--- src/rtl/board_vga_render_if.sv ---
// Game-logic side of the board renderer: cell write/read port, clear sweep
// control and cursor placement. The game logic is the master.
interface board_vga_render_if #(
  parameter int RW  = 3,
  parameter int CLW = 3
);
  logic           wr_en;
  logic [RW-1:0]  wr_row;
  logic [CLW-1:0] wr_col;
  logic [2:0]     wr_color;
  logic [RW-1:0]  rd_row;
  logic [CLW-1:0] rd_col;
  logic [2:0]     rd_color;
  logic           clear_start;
  logic [2:0]     clear_color;
  logic           busy;
  logic           cursor_en;
  logic [RW-1:0]  cursor_row;
  logic [CLW-1:0] cursor_col;

  modport master (
    output wr_en, wr_row, wr_col, wr_color, rd_row, rd_col,
           clear_start, clear_color, cursor_en, cursor_row, cursor_col,
    input  rd_color, busy
  );

  modport slave (
    input  wr_en, wr_row, wr_col, wr_color, rd_row, rd_col,
           clear_start, clear_color, cursor_en, cursor_row, cursor_col,
    output rd_color, busy
  );
endinterface

--- src/rtl/board_vga_render.sv ---
// Board renderer for vgac: owns the colour-index board, runs the clear sweep and
// cursor blink, and turns the scan position into a pixel with 2 clk latency.
module board_vga_render #(
  parameter int ROWS   = 8,
  parameter int COLS   = 8,
  parameter int CELL   = 50,
  parameter int X0     = 120,
  parameter int Y0     = 40,
  parameter int BORDER = 2,
  parameter int BLINK  = 12_500_000
) (
  input  logic        clk,
  input  logic        rst,
  input  logic [1:0]  mode,
  input  logic [8:0]  row_addr,
  input  logic [9:0]  col_addr,
  output logic [18:0] cover_addr,
  input  logic [11:0] cover_pix,
  output logic [11:0] vga_data,
  board_vga_render_if.slave bus
);
  localparam int RW  = (ROWS > 1) ? $clog2(ROWS) : 1;
  localparam int CLW = (COLS > 1) ? $clog2(COLS) : 1;
  localparam int LW  = $clog2(CELL);
  localparam int BW  = (BLINK > 1) ? $clog2(BLINK) : 1;

  localparam logic signed [11:0] X0_S   = 12'(X0);
  localparam logic signed [11:0] Y0_S   = 12'(Y0);
  localparam logic signed [11:0] BRD_W  = 12'(COLS * CELL);
  localparam logic signed [11:0] BRD_H  = 12'(ROWS * CELL);
  localparam logic [11:0]        CELL_U = 12'(CELL);

  localparam logic [0:0] IDLE  = 1'b0;
  localparam logic [0:0] SWEEP = 1'b1;

  function automatic logic [11:0] palette(input logic [2:0] idx);
    case (idx)
      3'd0:    palette = 12'hF00;
      3'd1:    palette = 12'h0F0;
      3'd2:    palette = 12'h00F;
      3'd3:    palette = 12'hFF0;
      3'd4:    palette = 12'hF0F;
      3'd5:    palette = 12'hFFF;
      default: palette = 12'h000;
    endcase
  endfunction

  function automatic logic [11:0] dim_pix(input logic [11:0] p);
    dim_pix = {1'b0, p[11:9], 1'b0, p[7:5], 1'b0, p[3:1]};
  endfunction

  logic [2:0]     board_q [ROWS][COLS];
  logic [2:0]     board_d [ROWS][COLS];
  logic [0:0]     state_q, state_d;
  logic [RW-1:0]  ptr_r_q, ptr_r_d;
  logic [CLW-1:0] ptr_c_q, ptr_c_d;
  logic [2:0]     fill_q, fill_d;
  logic [2:0]     rd_color_q, rd_color_d;
  logic [BW-1:0]  blink_cnt_q, blink_cnt_d;
  logic           blink_phase_q, blink_phase_d;
  logic           wr_ok;

  assign bus.busy     = (state_q == SWEEP);
  assign bus.rd_color = rd_color_q;

  // Board update: sweep owns the array while busy; otherwise the write port does.
  always_comb begin
    board_d = board_q;
    state_d = state_q;
    ptr_r_d = ptr_r_q;
    ptr_c_d = ptr_c_q;
    fill_d  = fill_q;
    wr_ok   = bus.wr_en && (int'(bus.wr_row) < ROWS) && (int'(bus.wr_col) < COLS);
    if (state_q == IDLE) begin
      if (wr_ok) board_d[bus.wr_row][bus.wr_col] = bus.wr_color;
      if (bus.clear_start) begin
        state_d = SWEEP;
        fill_d  = bus.clear_color;
        ptr_r_d = '0;
        ptr_c_d = '0;
      end
    end else begin
      board_d[ptr_r_q][ptr_c_q] = fill_q;
      if (ptr_c_q == CLW'(COLS - 1)) begin
        ptr_c_d = '0;
        if (ptr_r_q == RW'(ROWS - 1)) state_d = IDLE;
        else                          ptr_r_d = ptr_r_q + RW'(1);
      end else begin
        ptr_c_d = ptr_c_q + CLW'(1);
      end
    end
    rd_color_d = ((int'(bus.rd_row) < ROWS) && (int'(bus.rd_col) < COLS)) ?
                 board_d[bus.rd_row][bus.rd_col] : 3'd0;
  end

  always_comb begin
    if (blink_cnt_q == BW'(BLINK - 1)) begin
      blink_cnt_d   = '0;
      blink_phase_d = ~blink_phase_q;
    end else begin
      blink_cnt_d   = blink_cnt_q + BW'(1);
      blink_phase_d = blink_phase_q;
    end
  end

  // ---- stage 0: scan position decode ----
  logic signed [11:0] rel_row_p0, rel_col_p0;
  logic               in_board_p0, in_cover_p0;
  logic [RW-1:0]      cr_p0;
  logic [CLW-1:0]     cc_p0;
  logic [LW-1:0]      lr_p0, lc_p0;
  logic [18:0]        cover_addr_p0;
  logic [1:0]         mode_p0;

  always_comb begin
    rel_row_p0    = $signed({3'b000, row_addr}) - Y0_S;
    rel_col_p0    = $signed({2'b00, col_addr}) - X0_S;
    in_board_p0   = (rel_row_p0 >= 12'sd0) && (rel_row_p0 < BRD_H) &&
                    (rel_col_p0 >= 12'sd0) && (rel_col_p0 < BRD_W);
    cr_p0         = RW'($unsigned(rel_row_p0) / CELL_U);
    cc_p0         = CLW'($unsigned(rel_col_p0) / CELL_U);
    lr_p0         = LW'($unsigned(rel_row_p0) % CELL_U);
    lc_p0         = LW'($unsigned(rel_col_p0) % CELL_U);
    in_cover_p0   = (row_addr < 9'd480) && (col_addr < 10'd640);
    cover_addr_p0 = in_cover_p0 ? (19'(row_addr) * 19'd640 + 19'(col_addr)) : 19'd0;
    mode_p0       = (mode == 2'd3) ? 2'd2 : mode;
  end

  // ---- stage 1: registered decode ----
  logic [18:0]    cover_addr_p1;
  logic           in_board_p1, in_cover_p1;
  logic [1:0]     mode_p1;
  logic [RW-1:0]  cr_p1;
  logic [CLW-1:0] cc_p1;
  logic [LW-1:0]  lr_p1, lc_p1;

  assign cover_addr = cover_addr_p1;

  logic [11:0] game_pix_p1, vga_p1;
  logic        edge_hit_p1, cursor_hit_p1, grid_hit_p1;

  always_comb begin
    edge_hit_p1   = (int'(lr_p1) < BORDER) || (int'(lr_p1) >= CELL - BORDER) ||
                    (int'(lc_p1) < BORDER) || (int'(lc_p1) >= CELL - BORDER);
    cursor_hit_p1 = bus.cursor_en && blink_phase_q && (cr_p1 == bus.cursor_row) &&
                    (cc_p1 == bus.cursor_col) && edge_hit_p1;
    grid_hit_p1   = (int'(lr_p1) < BORDER) || (int'(lc_p1) < BORDER);
    if (!in_board_p1)       game_pix_p1 = 12'hFFF;
    else if (cursor_hit_p1) game_pix_p1 = 12'hF80;
    else if (grid_hit_p1)   game_pix_p1 = 12'h888;
    else                    game_pix_p1 = palette(board_q[cr_p1][cc_p1]);
    case (mode_p1)
      2'd0:    vga_p1 = in_cover_p1 ? cover_pix : 12'h000;
      2'd1:    vga_p1 = game_pix_p1;
      default: vga_p1 = dim_pix(game_pix_p1);
    endcase
  end

  // ---- stage 2: registered pixel ----
  logic [11:0] vga_data_p2;
  assign vga_data = vga_data_p2;

  always_ff @(posedge clk or posedge rst) begin
    if (rst) begin
      for (int r = 0; r < ROWS; r++)
        for (int c = 0; c < COLS; c++)
          board_q[r][c] <= 3'((r * COLS + c) % 6);
      state_q       <= IDLE;
      ptr_r_q       <= '0;
      ptr_c_q       <= '0;
      rd_color_q    <= 3'd0;
      blink_cnt_q   <= '0;
      blink_phase_q <= 1'b1;
      cover_addr_p1 <= 19'd0;
      in_board_p1   <= 1'b0;
      in_cover_p1   <= 1'b0;
      mode_p1       <= 2'd0;
      vga_data_p2   <= 12'h000;
    end else begin
      board_q       <= board_d;
      state_q       <= state_d;
      ptr_r_q       <= ptr_r_d;
      ptr_c_q       <= ptr_c_d;
      rd_color_q    <= rd_color_d;
      blink_cnt_q   <= blink_cnt_d;
      blink_phase_q <= blink_phase_d;
      cover_addr_p1 <= cover_addr_p0;
      in_board_p1   <= in_board_p0;
      in_cover_p1   <= in_cover_p0;
      mode_p1       <= mode_p0;
      vga_data_p2   <= vga_p1;
    end
  end

  always_ff @(posedge clk) begin
    fill_q <= fill_d;
    cr_p1  <= cr_p0;
    cc_p1  <= cc_p0;
    lr_p1  <= lr_p0;
    lc_p1  <= lc_p0;
  end
endmodule
--- src/flat_wrapper.sv ---
// flat-port wrapper written by rule: the top's interface ports become plain ports
module board_vga_render_flat 
#(
  parameter int ROWS   = 8,
  parameter int COLS   = 8,
  parameter int CELL   = 50,
  parameter int X0     = 120,
  parameter int Y0     = 40,
  parameter int BORDER = 2,
  parameter int BLINK  = 12_500_000
)
  (clk, rst, mode, row_addr, col_addr, cover_addr, cover_pix, vga_data, bus_wr_en, bus_wr_row, bus_wr_col, bus_wr_color, bus_rd_row, bus_rd_col, bus_clear_start, bus_clear_color, bus_cursor_en, bus_cursor_row, bus_cursor_col, bus_rd_color, bus_busy);
  board_vga_render_if bus_i ();
  input  logic clk;
  input  logic rst;
  input  logic [1:0] mode;
  input  logic [8:0] row_addr;
  input  logic [9:0] col_addr;
  output logic [18:0] cover_addr;
  input  logic [11:0] cover_pix;
  output logic [11:0] vga_data;
  input wire logic [$bits(bus_i.wr_en)-1:0] bus_wr_en;
  input wire logic [$bits(bus_i.wr_row)-1:0] bus_wr_row;
  input wire logic [$bits(bus_i.wr_col)-1:0] bus_wr_col;
  input wire logic [$bits(bus_i.wr_color)-1:0] bus_wr_color;
  input wire logic [$bits(bus_i.rd_row)-1:0] bus_rd_row;
  input wire logic [$bits(bus_i.rd_col)-1:0] bus_rd_col;
  input wire logic [$bits(bus_i.clear_start)-1:0] bus_clear_start;
  input wire logic [$bits(bus_i.clear_color)-1:0] bus_clear_color;
  input wire logic [$bits(bus_i.cursor_en)-1:0] bus_cursor_en;
  input wire logic [$bits(bus_i.cursor_row)-1:0] bus_cursor_row;
  input wire logic [$bits(bus_i.cursor_col)-1:0] bus_cursor_col;
  output wire logic [$bits(bus_i.rd_color)-1:0] bus_rd_color;
  output wire logic [$bits(bus_i.busy)-1:0] bus_busy;
  assign bus_i.wr_en = bus_wr_en;
  assign bus_i.wr_row = bus_wr_row;
  assign bus_i.wr_col = bus_wr_col;
  assign bus_i.wr_color = bus_wr_color;
  assign bus_i.rd_row = bus_rd_row;
  assign bus_i.rd_col = bus_rd_col;
  assign bus_i.clear_start = bus_clear_start;
  assign bus_i.clear_color = bus_clear_color;
  assign bus_i.cursor_en = bus_cursor_en;
  assign bus_i.cursor_row = bus_cursor_row;
  assign bus_i.cursor_col = bus_cursor_col;
  assign bus_rd_color = bus_i.rd_color;
  assign bus_busy = bus_i.busy;
  board_vga_render #(.ROWS(ROWS), .COLS(COLS), .CELL(CELL), .X0(X0), .Y0(Y0), .BORDER(BORDER), .BLINK(BLINK)) u_core (.clk(clk), .rst(rst), .mode(mode), .row_addr(row_addr), .col_addr(col_addr), .cover_addr(cover_addr), .cover_pix(cover_pix), .vga_data(vga_data), .bus(bus_i));
endmodule
--- config.mk ---
export PLATFORM = asap7
export DESIGN_NAME = board_vga_render_flat
export DESIGN_NICKNAME = d
export VERILOG_FILES = /design/src/rtl/board_vga_render_if.sv /design/src/rtl/board_vga_render.sv /design/src/flat_wrapper.sv
export SDC_FILE = /design/constraint.sdc
export NUM_CORES = 1
export LEC_CHECK = 0
export BUFFER_PORTS_ARGS = -buffer_cell BUFx4_ASAP7_75t_R
export CORE_UTILIZATION = 57
export CORNER = WC
export DETAILED_ROUTE_END_ITERATION = 8
export GPL_ROUTABILITY_DRIVEN = 0
export GPL_TIMING_DRIVEN = 0
export PLACE_DENSITY = 0.79
export SYNTH_ARGS = -nofsm -noshare
export SYNTH_HDL_FRONTEND = slang
export SYNTH_SLANG_ARGS = --single-unit
--- constraint.sdc ---
# times in ps, capacitances in fF
create_clock -name clk -period 2560 [get_ports clk]
set_clock_uncertainty 15 [all_clocks]
set_input_delay 768 -clock clk [delete_from_list [all_inputs] [get_ports clk]]
set_output_delay 768 -clock clk [all_outputs]
set_load 0.5 [all_outputs]
==> results of run 1 <==
==> critical path, delay by kind of cell, from the launching register on <==
| kind | cells | cell delay (ps) |
|---|---|---|
| buffers and inverters | 7 | 583 |
| DFF | 1 | 85 |
==> registers in the layout, indices dropped and copies added (netlist names) <==
| name | cells |
|---|---|
| u_core.lc_p1 | 5 |
| u_core.blink_cnt_q | 24 |
| u_core.in_board_p1 | 1 |
| u_core.in_cover_p1 | 1 |
| u_core.bus.rd_color | 3 |
| u_core.lr_p1 | 5 |
| u_core.cc_p1 | 3 |
| u_core.board_q | 192 |
| u_core.cover_addr | 19 |
| u_core.vga_data | 12 |
| u_core.blink_phase_q | 1 |
| u_core.fill_q | 3 |
| u_core.cr_p1 | 3 |
| u_core.ptr_r_q | 3 |
| u_core.bus.busy | 1 |
| u_core.ptr_c_q | 3 |
| u_core.mode_p1 | 2 |
==> area by class of cell <==
type / instances / area [µm²]
Tie cell: 262 / 11.46
Tap cell: 182 / 5.307
Fill cell: 3321 / 220.0
Buffer: 270 / 19.99
Multi-Input combinational cell: 2163 / 217.7
Timing Repair Buffer: 94 / 11.37
Inverter: 253 / 11.14
Clock inverter: 6 / 0.5540
Clock buffer: 28 / 7.888
Sequential cell: 281 / 104.9
==> worst max-delay path by stage <==
stage                     cells past startpoint  slack, ps             from               endpoint
final                                         7        956  u_core.bus.busy               bus_busy
after floorplan                               1        879              rst   u_core.blink_phase_q
after CTS                                     7        997  u_core.bus.busy               bus_busy
after global routing                          7        973  u_core.bus.busy               bus_busy
after detailed placement                     15        950      row_addr[4]  u_core.cover_addr[18]
after global placement                        2        552              rst     u_core.board_q[72]
==> per-layer routing <==
metal,vias up,GRT usage [%],wire (µm)
M1,10930,-,-
M2,17280,43.49,3281
M4,1566,19.45,3742
M6,51,2.214,432
M5,379,13.71,1608
M7,-,0.9295,81
M3,5398,40.81,5979
==> cells by family (layout without fill, tap and decap cells) <==
kind of cell | Yosys count | count (layout) | share of synthesized area [%]
adders and majority gates | 9 | 9 | 0.4576
and+or+nand+nor | 1146 | 1146 | 29.04
xor gates and xnor gates | 51 | 51 | 2.325
AOI/OAI and AO/OA | 957 | 957 | 29.73
other | 1 | 262 | 0.01237
buffers and inverters | 523 | 651 | 8.781
DFF | 281 | 281 | 29.65
==> per-stage QoR <==
stage               setup slack [ps]  hold slack (ps)  utilization (%)  total power (µW)  cell area, µm²
floorplan                      878.6            68.26                -             495.8           365.1
global placement               552.5            72.54            62.16             569.1           379.4
detailed placement             949.9            74.54            62.57             573.9           381.9
CTS                            996.8            74.38            63.95             665.4           390.3
global route                   972.6            77.25            63.95             690.2           390.3
finish                         956.1            73.46            63.95             688.0           390.3
==> layout by cell type (no fill, tap or decap), drive strengths merged, types with 3 or more instances in the layout <==
| cell type | Yosys | final |
|---|---|---|
| BUF | 270 | 392 |
| OA211 | 343 | 343 |
| AO21 | 321 | 321 |
| OR3 | 314 | 314 |
| NAND2 | 263 | 263 |
| DFFASRHQN | 262 | 262 |
| TIEHI | 1 | 262 |
| INV | 253 | 259 |
| AND3 | 167 | 167 |
| AND2 | 129 | 129 |
| OA21 | 120 | 120 |
| NOR2 | 101 | 101 |
| OR2 | 100 | 100 |
| OAI21 | 54 | 54 |
| AOI21 | 34 | 34 |
| XOR2 | 27 | 27 |
| XNOR2 | 24 | 24 |
| OR4 | 20 | 20 |
| AND4 | 20 | 20 |
| DFFHQN | 19 | 19 |
| AO222 | 18 | 18 |
| NAND3 | 15 | 15 |
| AOI211 | 14 | 14 |
| AO32 | 12 | 12 |
| AO211 | 7 | 7 |
| OR5 | 6 | 6 |
| AND5 | 6 | 6 |
| FA | 6 | 6 |
| AOI22 | 5 | 5 |
| NOR3 | 5 | 5 |
| OA31 | 5 | 5 |
| AO221 | 5 | 5 |
| OAI22 | 4 | 4 |
| AO31 | 4 | 4 |
| MAJ | 3 | 3 |
==> power breakdown <==
group / switching (µW) / internal [µW] / leakage (µW)
registers: 34.0 / 153 / 0.660
logic: 213 / 191 / 3.20
clock network: 41.0 / 52.2 / 0.179
==> impl_metrics.json, run 1 <==
{
  "status": "finished, final reports clean",
  "via_count": 35610,
  "reg2reg_depth": 13,
  "finalHoldViolCount": 0,
  "synth_flop_cell": "DFFASRHQNx1",
  "rows": 91,
  "insertion_delay_ps": 141,
  "r2r-end": "u_core.bus.rd_color[0]",
  "avgSynthCellArea_um2": 0.1192,
  "vias_per_cell": 10.06,
  "pin_count": 97,
  "min_period_over_period_pct": 62.65,
  "cts_buffer_depth": 3,
  "hold_path_class": "register to register",
  "layout-drive-gt1-share_pct": 35.33,
  "grt-ovfl-total": 0,
  "holdPathEnd": "u_core.board_q[136]",
  "cts_hold_buf": 0,
  "synthArstFlopShare_pct": 93.24,
  "instances_no_fill": 3539,
  "synth.most_common_cell": "OA211x2",
  "r2r_start": "u_core.bus.busy",
  "core_area_um2": 610.3,
  "yosys.area.top_type_share_pct": 28.08,
  "clk_pin_slew_worst_paths_ps": 24,
  "critPathArrivalTime_ps": 821,
  "path_max_fanout": 10,
  "slowest_delay_ps": 96,
  "critPathKind": "register to primary output",
  "crit_slowest_cell": "BUFx2",
  "finalMaxSlewViolations": 0,
  "wl_per_cell_um": 4.274,
  "yosysWarnings": 1,
  "num_antenna_cells": 0,
  "crit_path_cell_trace": "BUFx2 -> INVx1 -> BUFx2 -> BUFx2 -> BUFx2 -> BUFx2 -> BUFx4",
  "die_area_um2": 724.1,
  "slew_headroom_pct": 23.13,
  "root_buffer": "BUFx8",
  "postRouteAntennaNets": 0,
  "cts_resized": 0,
  "setup_viol": 0,
  "synth_cell_types": 47,
  "first_pass_iters": 9,
  "synth-seq-cells": 281,
  "cts_setup_buffers": 0,
  "critPathMostFrequentCell": "BUFx2",
  "r2r_setup_slack_ps": 1644,
  "grt_usage_pct": 23.76,
  "syn_to_final_growth_pct": 10.35,
  "worst_pin_slew_ps": 246.0,
  "placedCellCount": 3505,
  "holdPathStages": 1,
  "dpl.hpwl_um": 10710,
  "cts_buffers": 19,
  "wirelength_um": 15130,
  "cts_tree": "built",
  "port_buffers": 88,
  "synthCells": 2968,
  "yosysSeqAreaShare_pct": 29.65,
  "maxCapViolCount": 0,
  "grt_pass1_vias": 29810,
  "rsz0062_at_grt": "no",
  "fmax_mhz": 623.5,
  "end_kind": "primary output",
  "fin_crit_ps": 1604,
  "synth_area_leaders": "DFFASRHQNx1 (28%), OA211x2 (11%), AO21x1 (7.9%), OR3x1 (7.7%), NAND2x1 (6.5%)",
  "setup_tns_ps": 0,
  "grt_max_degree": 48,
  "layout.nets": 3412,
  "cts_max_level": 1,
  "p_leak_uw": 4.035,
  "p_per_area_mw_per_mm2": 1763,
  "syn_area_um2": 353.7,
  "yosys-top-cells-count": "OA211x2 (343), AO21x1 (321), OR3x1 (313)",
  "die_h_um": 26.91,
  "clock_sinks": 281,
  "drtIter0Drc": 1661,
  "yosysTopAreaCell": "DFFASRHQNx1",
  "min_from": "u_core.board_q[136]",
  "ir_drop_v": 0.0007657,
  "grt_pass1_wl_um": 20050,
  "cp.required_ps": 1777,
  "route.detailed.drc": 0,
  "worstSetupStartpointType": "register",
  "fp.dieW_um": 26.91,
  "initial_core_util_pct": 57.95
}
Power figures use the tool's default switching activity.
==> inputs of run 2 (changes only) <==
Settings changed: ABC_AREA set to 1, CORE_UTILIZATION 57 to 60, PLACE_DENSITY 0.79 to 0.8.
Clock period 2560 ps to 1670 ps, I/O delays scaled along.
==> impl_metrics.json, run 2 <==
{
  "seqPwrFrac_pct": 27.2,
  "synth_flop_cell": "DFFASRHQNx1",
  "power_uw": 1064,
  "synth.most_common_cell": "AO21x1",
  "die_h_um": 25.46,
  "wl_m2_um": 2950,
  "clk_pin_slew_worst_paths_ps": 21,
  "cp.required_ps": 1758,
  "hold_path_class": "register to register",
  "yosys-top-cells-count": "AO21x1 (1062), INVx1 (276), DFFASRHQNx1 (262)",
  "p_leak_uw": 3.845,
  "wirelength_um": 12860,
  "p_int_uw": 590.9,
  "wl_m3_um": 5456,
  "num_antenna_cells": 0,
  "place_area_um2": 357.5,
  "postRouteAntennaNets": 0,
  "slowest_delay_ps": 67,
  "root_buffer": "BUFx8",
  "yosysSeqAreaShare_pct": 31.76,
  "final_cell_mix": "AO21x1 (1062), INVx1 (275), DFFASRHQNx1 (262), TIEHIx1 (262), NAND2x1 (247)",
  "synth_cell_types": 39,
  "synth_comb_area_leader": "compound AO/OA/AOI/OAI gates",
  "instances_no_fill": 3415,
  "synthXorXnorAreaFrac_pct": 2.720,
  "largest_reg_flops": 192,
  "cts_setup_buffers": 0,
  "via_count": 31860,
  "placedCellCount": 3382,
  "port_buffers": 86,
  "switchingPower_uw": 469.6,
  "rows": 86,
  "ir_drop_v": 0.001172,
  "yosysTopAreaCell": "DFFASRHQNx1",
  "syn_area_um2": 330.2,
  "path_max_fanout": 6,
  "fp.dieW_um": 25.46,
  "grt_pass1_vias": 27170,
  "synthAdderAreaFrac_pct": 0.3709,
  "vias_per_cell": 9.329,
  "pin_count": 97,
  "critPathKind": "input pin to register",
  "switching_share_pct": 44.12,
  "route.detailed.drc": 0,
  "clockPowerShare_pct": 13.1,
  "critPathArrivalTime_ps": 1336,
  "syn_to_final_growth_pct": 10.81,
  "cts_buffer_depth": 3,
  "layout-drive-gt1-share_pct": 22.66,
  "critPathMostFrequentCell": "AND2x2",
  "synth-seq-cells": 281,
  "avgSynthCellArea_um2": 0.1155,
  "setup_tns_ps": 0,
  "worstSetupStartpointType": "input pin",
  "min_period_over_period_pct": 74.74,
  "synth_compound_area_share_pct": 38.34,
  "finalHoldViolCount": 0,
  "combPwrFrac_pct": 59.7,
  "fmax_mhz": 801.2,
  "crit_slowest_cell": "XOR2x2",
  "grt-ovfl-total": 0,
  "clock_sinks": 281,
  "rsz0062_at_grt": "no",
  "synthArstFlopShare_pct": 93.24,
  "m4_length_um": 3156,
  "yosysWarnings": 1,
  "cts_resized": 0,
  "layout.nets": 3299,
  "wl_per_cell_um": 3.766,
  "drtIter0Drc": 1219,
  "fin_crit_ps": 1248,
  "cts_buffers": 19,
  "slew_headroom_pct": 29.35,
  "cts_tree": "built",
  "initial_core_util_pct": 60.81,
  "crit_path_cell_trace": "BUFx4 -> BUFx3 -> XOR2x2 -> AND3x1 -> NOR2x1 -> AND2x2 -> NAND2x1 -> AND3x1 -> AND2x2 -> OAI21x1 -> XOR2x2 -> AND2x2 -> NAND2x1 -> AOI21x1 -> XOR2x2 -> NOR2x1 -> AND2x2 -> INVx1 -> AOI21x1 -> NOR2x1 -> INVx1 -> NAND2x1",
  "maxCapViolCount": 0,
  "synthCells": 2858,
  "yosys.area.top_type_share_pct": 30.08,
  "setup_viol": 0,
  "grt_usage_pct": 22.99,
  "cts_max_level": 1,
  "dpl.hpwl_um": 8855,
  "worst_pin_slew_ps": 226.1,
  "synth-simple-area-share_pct": 18.94,
  "p_per_area_mw_per_mm2": 2909,
  "top_register": "u_core.board_q",
  "cts_hold_buf": 0,
  "first_pass_iters": 7,
  "finalMaxSlewViolations": 0,
  "final_common_cell": "AO21x1",
  "synth_area_leaders": "DFFASRHQNx1 (30%), AO21x1 (28%), NAND2x1 (6.5%), OA21x2 (5.0%), AND2x2 (4.8%)",
  "finish.instance_area_um2": 365.9,
  "insertion_delay_ps": 133,
  "die_area_um2": 648.1,
  "grt_max_degree": 50,
  "grt_pass1_wl_um": 17350,
  "core_area_um2": 542.9,
  "end_kind": "register",
  "status": "finished, final reports clean"
}
==> run 2: cell count changes after synthesis, sizes merged, moves of 19 or more <==
cell	change
AOI21	+28
AND3	-84
OA211	-337
OA21	+43
OR4	-20
AND2	+53
INV	+31
OR3	-259
XOR2	+24
XNOR2	-19
BUF	-95
OR2	-96
AO21	+741
==> run 2: worst paths after layout <==
| check | from | slack [ps] | cells after the start | endpoint |
|---|---|---|---|---|
| max | row_addr[3] | 422 | 22 | u_core.lr_p1[2] |
| min | u_core.blink_cnt_q[0] | 67 | 0 | u_core.blink_cnt_q[0] |
| max reg2reg | u_core.cr_p1[1] | 805 | 15 | u_core.vga_data[11] |
| min reg2reg | u_core.blink_cnt_q[0] | 67 | 0 | u_core.blink_cnt_q[0] |
| max in group asynchronous | rst | 949 | 5 | u_core.board_q[55] |
| min in group asynchronous | rst | 387 | 2 | u_core.blink_cnt_q[19] |
==> run 2: cells by family (layout without fill, tap and decap cells) <==
group | Yosys count | in the layout
other cells | 1 | 262
simple gates | 690 | 690
xor+xnor | 56 | 56
compound gates | 1365 | 1365
buf+inv | 459 | 583
fa+ha+maj | 6 | 6
flops | 281 | 281
==> run 2: critical path, delay by kind of cell <==
family                    cells  cell delay (ps)
and+or+nand+nor              12              409
AOI/OAI and AO/OA             3              115
xor gates and xnor gates      3              186
buffers and inverters         4              120
==> run 2: per-stage QoR <==
stage,utilization [%],setup WS (ps),hold WS [ps]
after floorplan,-,255.6,64.32
after global placement,65.46,-66.81,66.58
after detailed placement,65.85,289.1,68.89
after CTS,67.39,421.3,68.04
after global routing,67.39,381.9,71.89
final,67.39,421.9,67.44
==> run 2: routing by layer <==
metal  vias up  GRT usage (%)  share of wire, %
M7           -         0.5101              0.27
M6          18          1.190               1.7
M1       10190              -                 -
M2       15750          43.55                23
M3        4535          41.79                42
M5         214          10.38               8.1
M4        1151          17.99                25
==> run 2: power groups by stage <==
stage | Sequential [µW] | Clock [µW] | Combinational [µW]
2_1_floorplan | 277 | 0 | 484
3_3_place_gp | 289 | 0 | 598
3_5_place_dp | 288 | 0 | 606
4_1_cts | 286 | 137 | 607
5_1_grt | 291 | 142 | 636
6_report | 290 | 139 | 636
==> run 2: area by class of cell <==
| type | instances | area, µm² |
|---|---|---|
| Timing Repair Buffer | 91 | 10.85 |
| Clock buffer | 32 | 8.004 |
| Fill cell | 2973 | 177.1 |
| Clock inverter | 1 | 0.3499 |
| Sequential cell | 281 | 104.9 |
| Inverter | 284 | 12.66 |
| Tap cell | 172 | 5.016 |
| Buffer | 175 | 13.38 |
| Multi-Input combinational cell | 2117 | 199.3 |
| Tie cell | 262 | 11.46 |
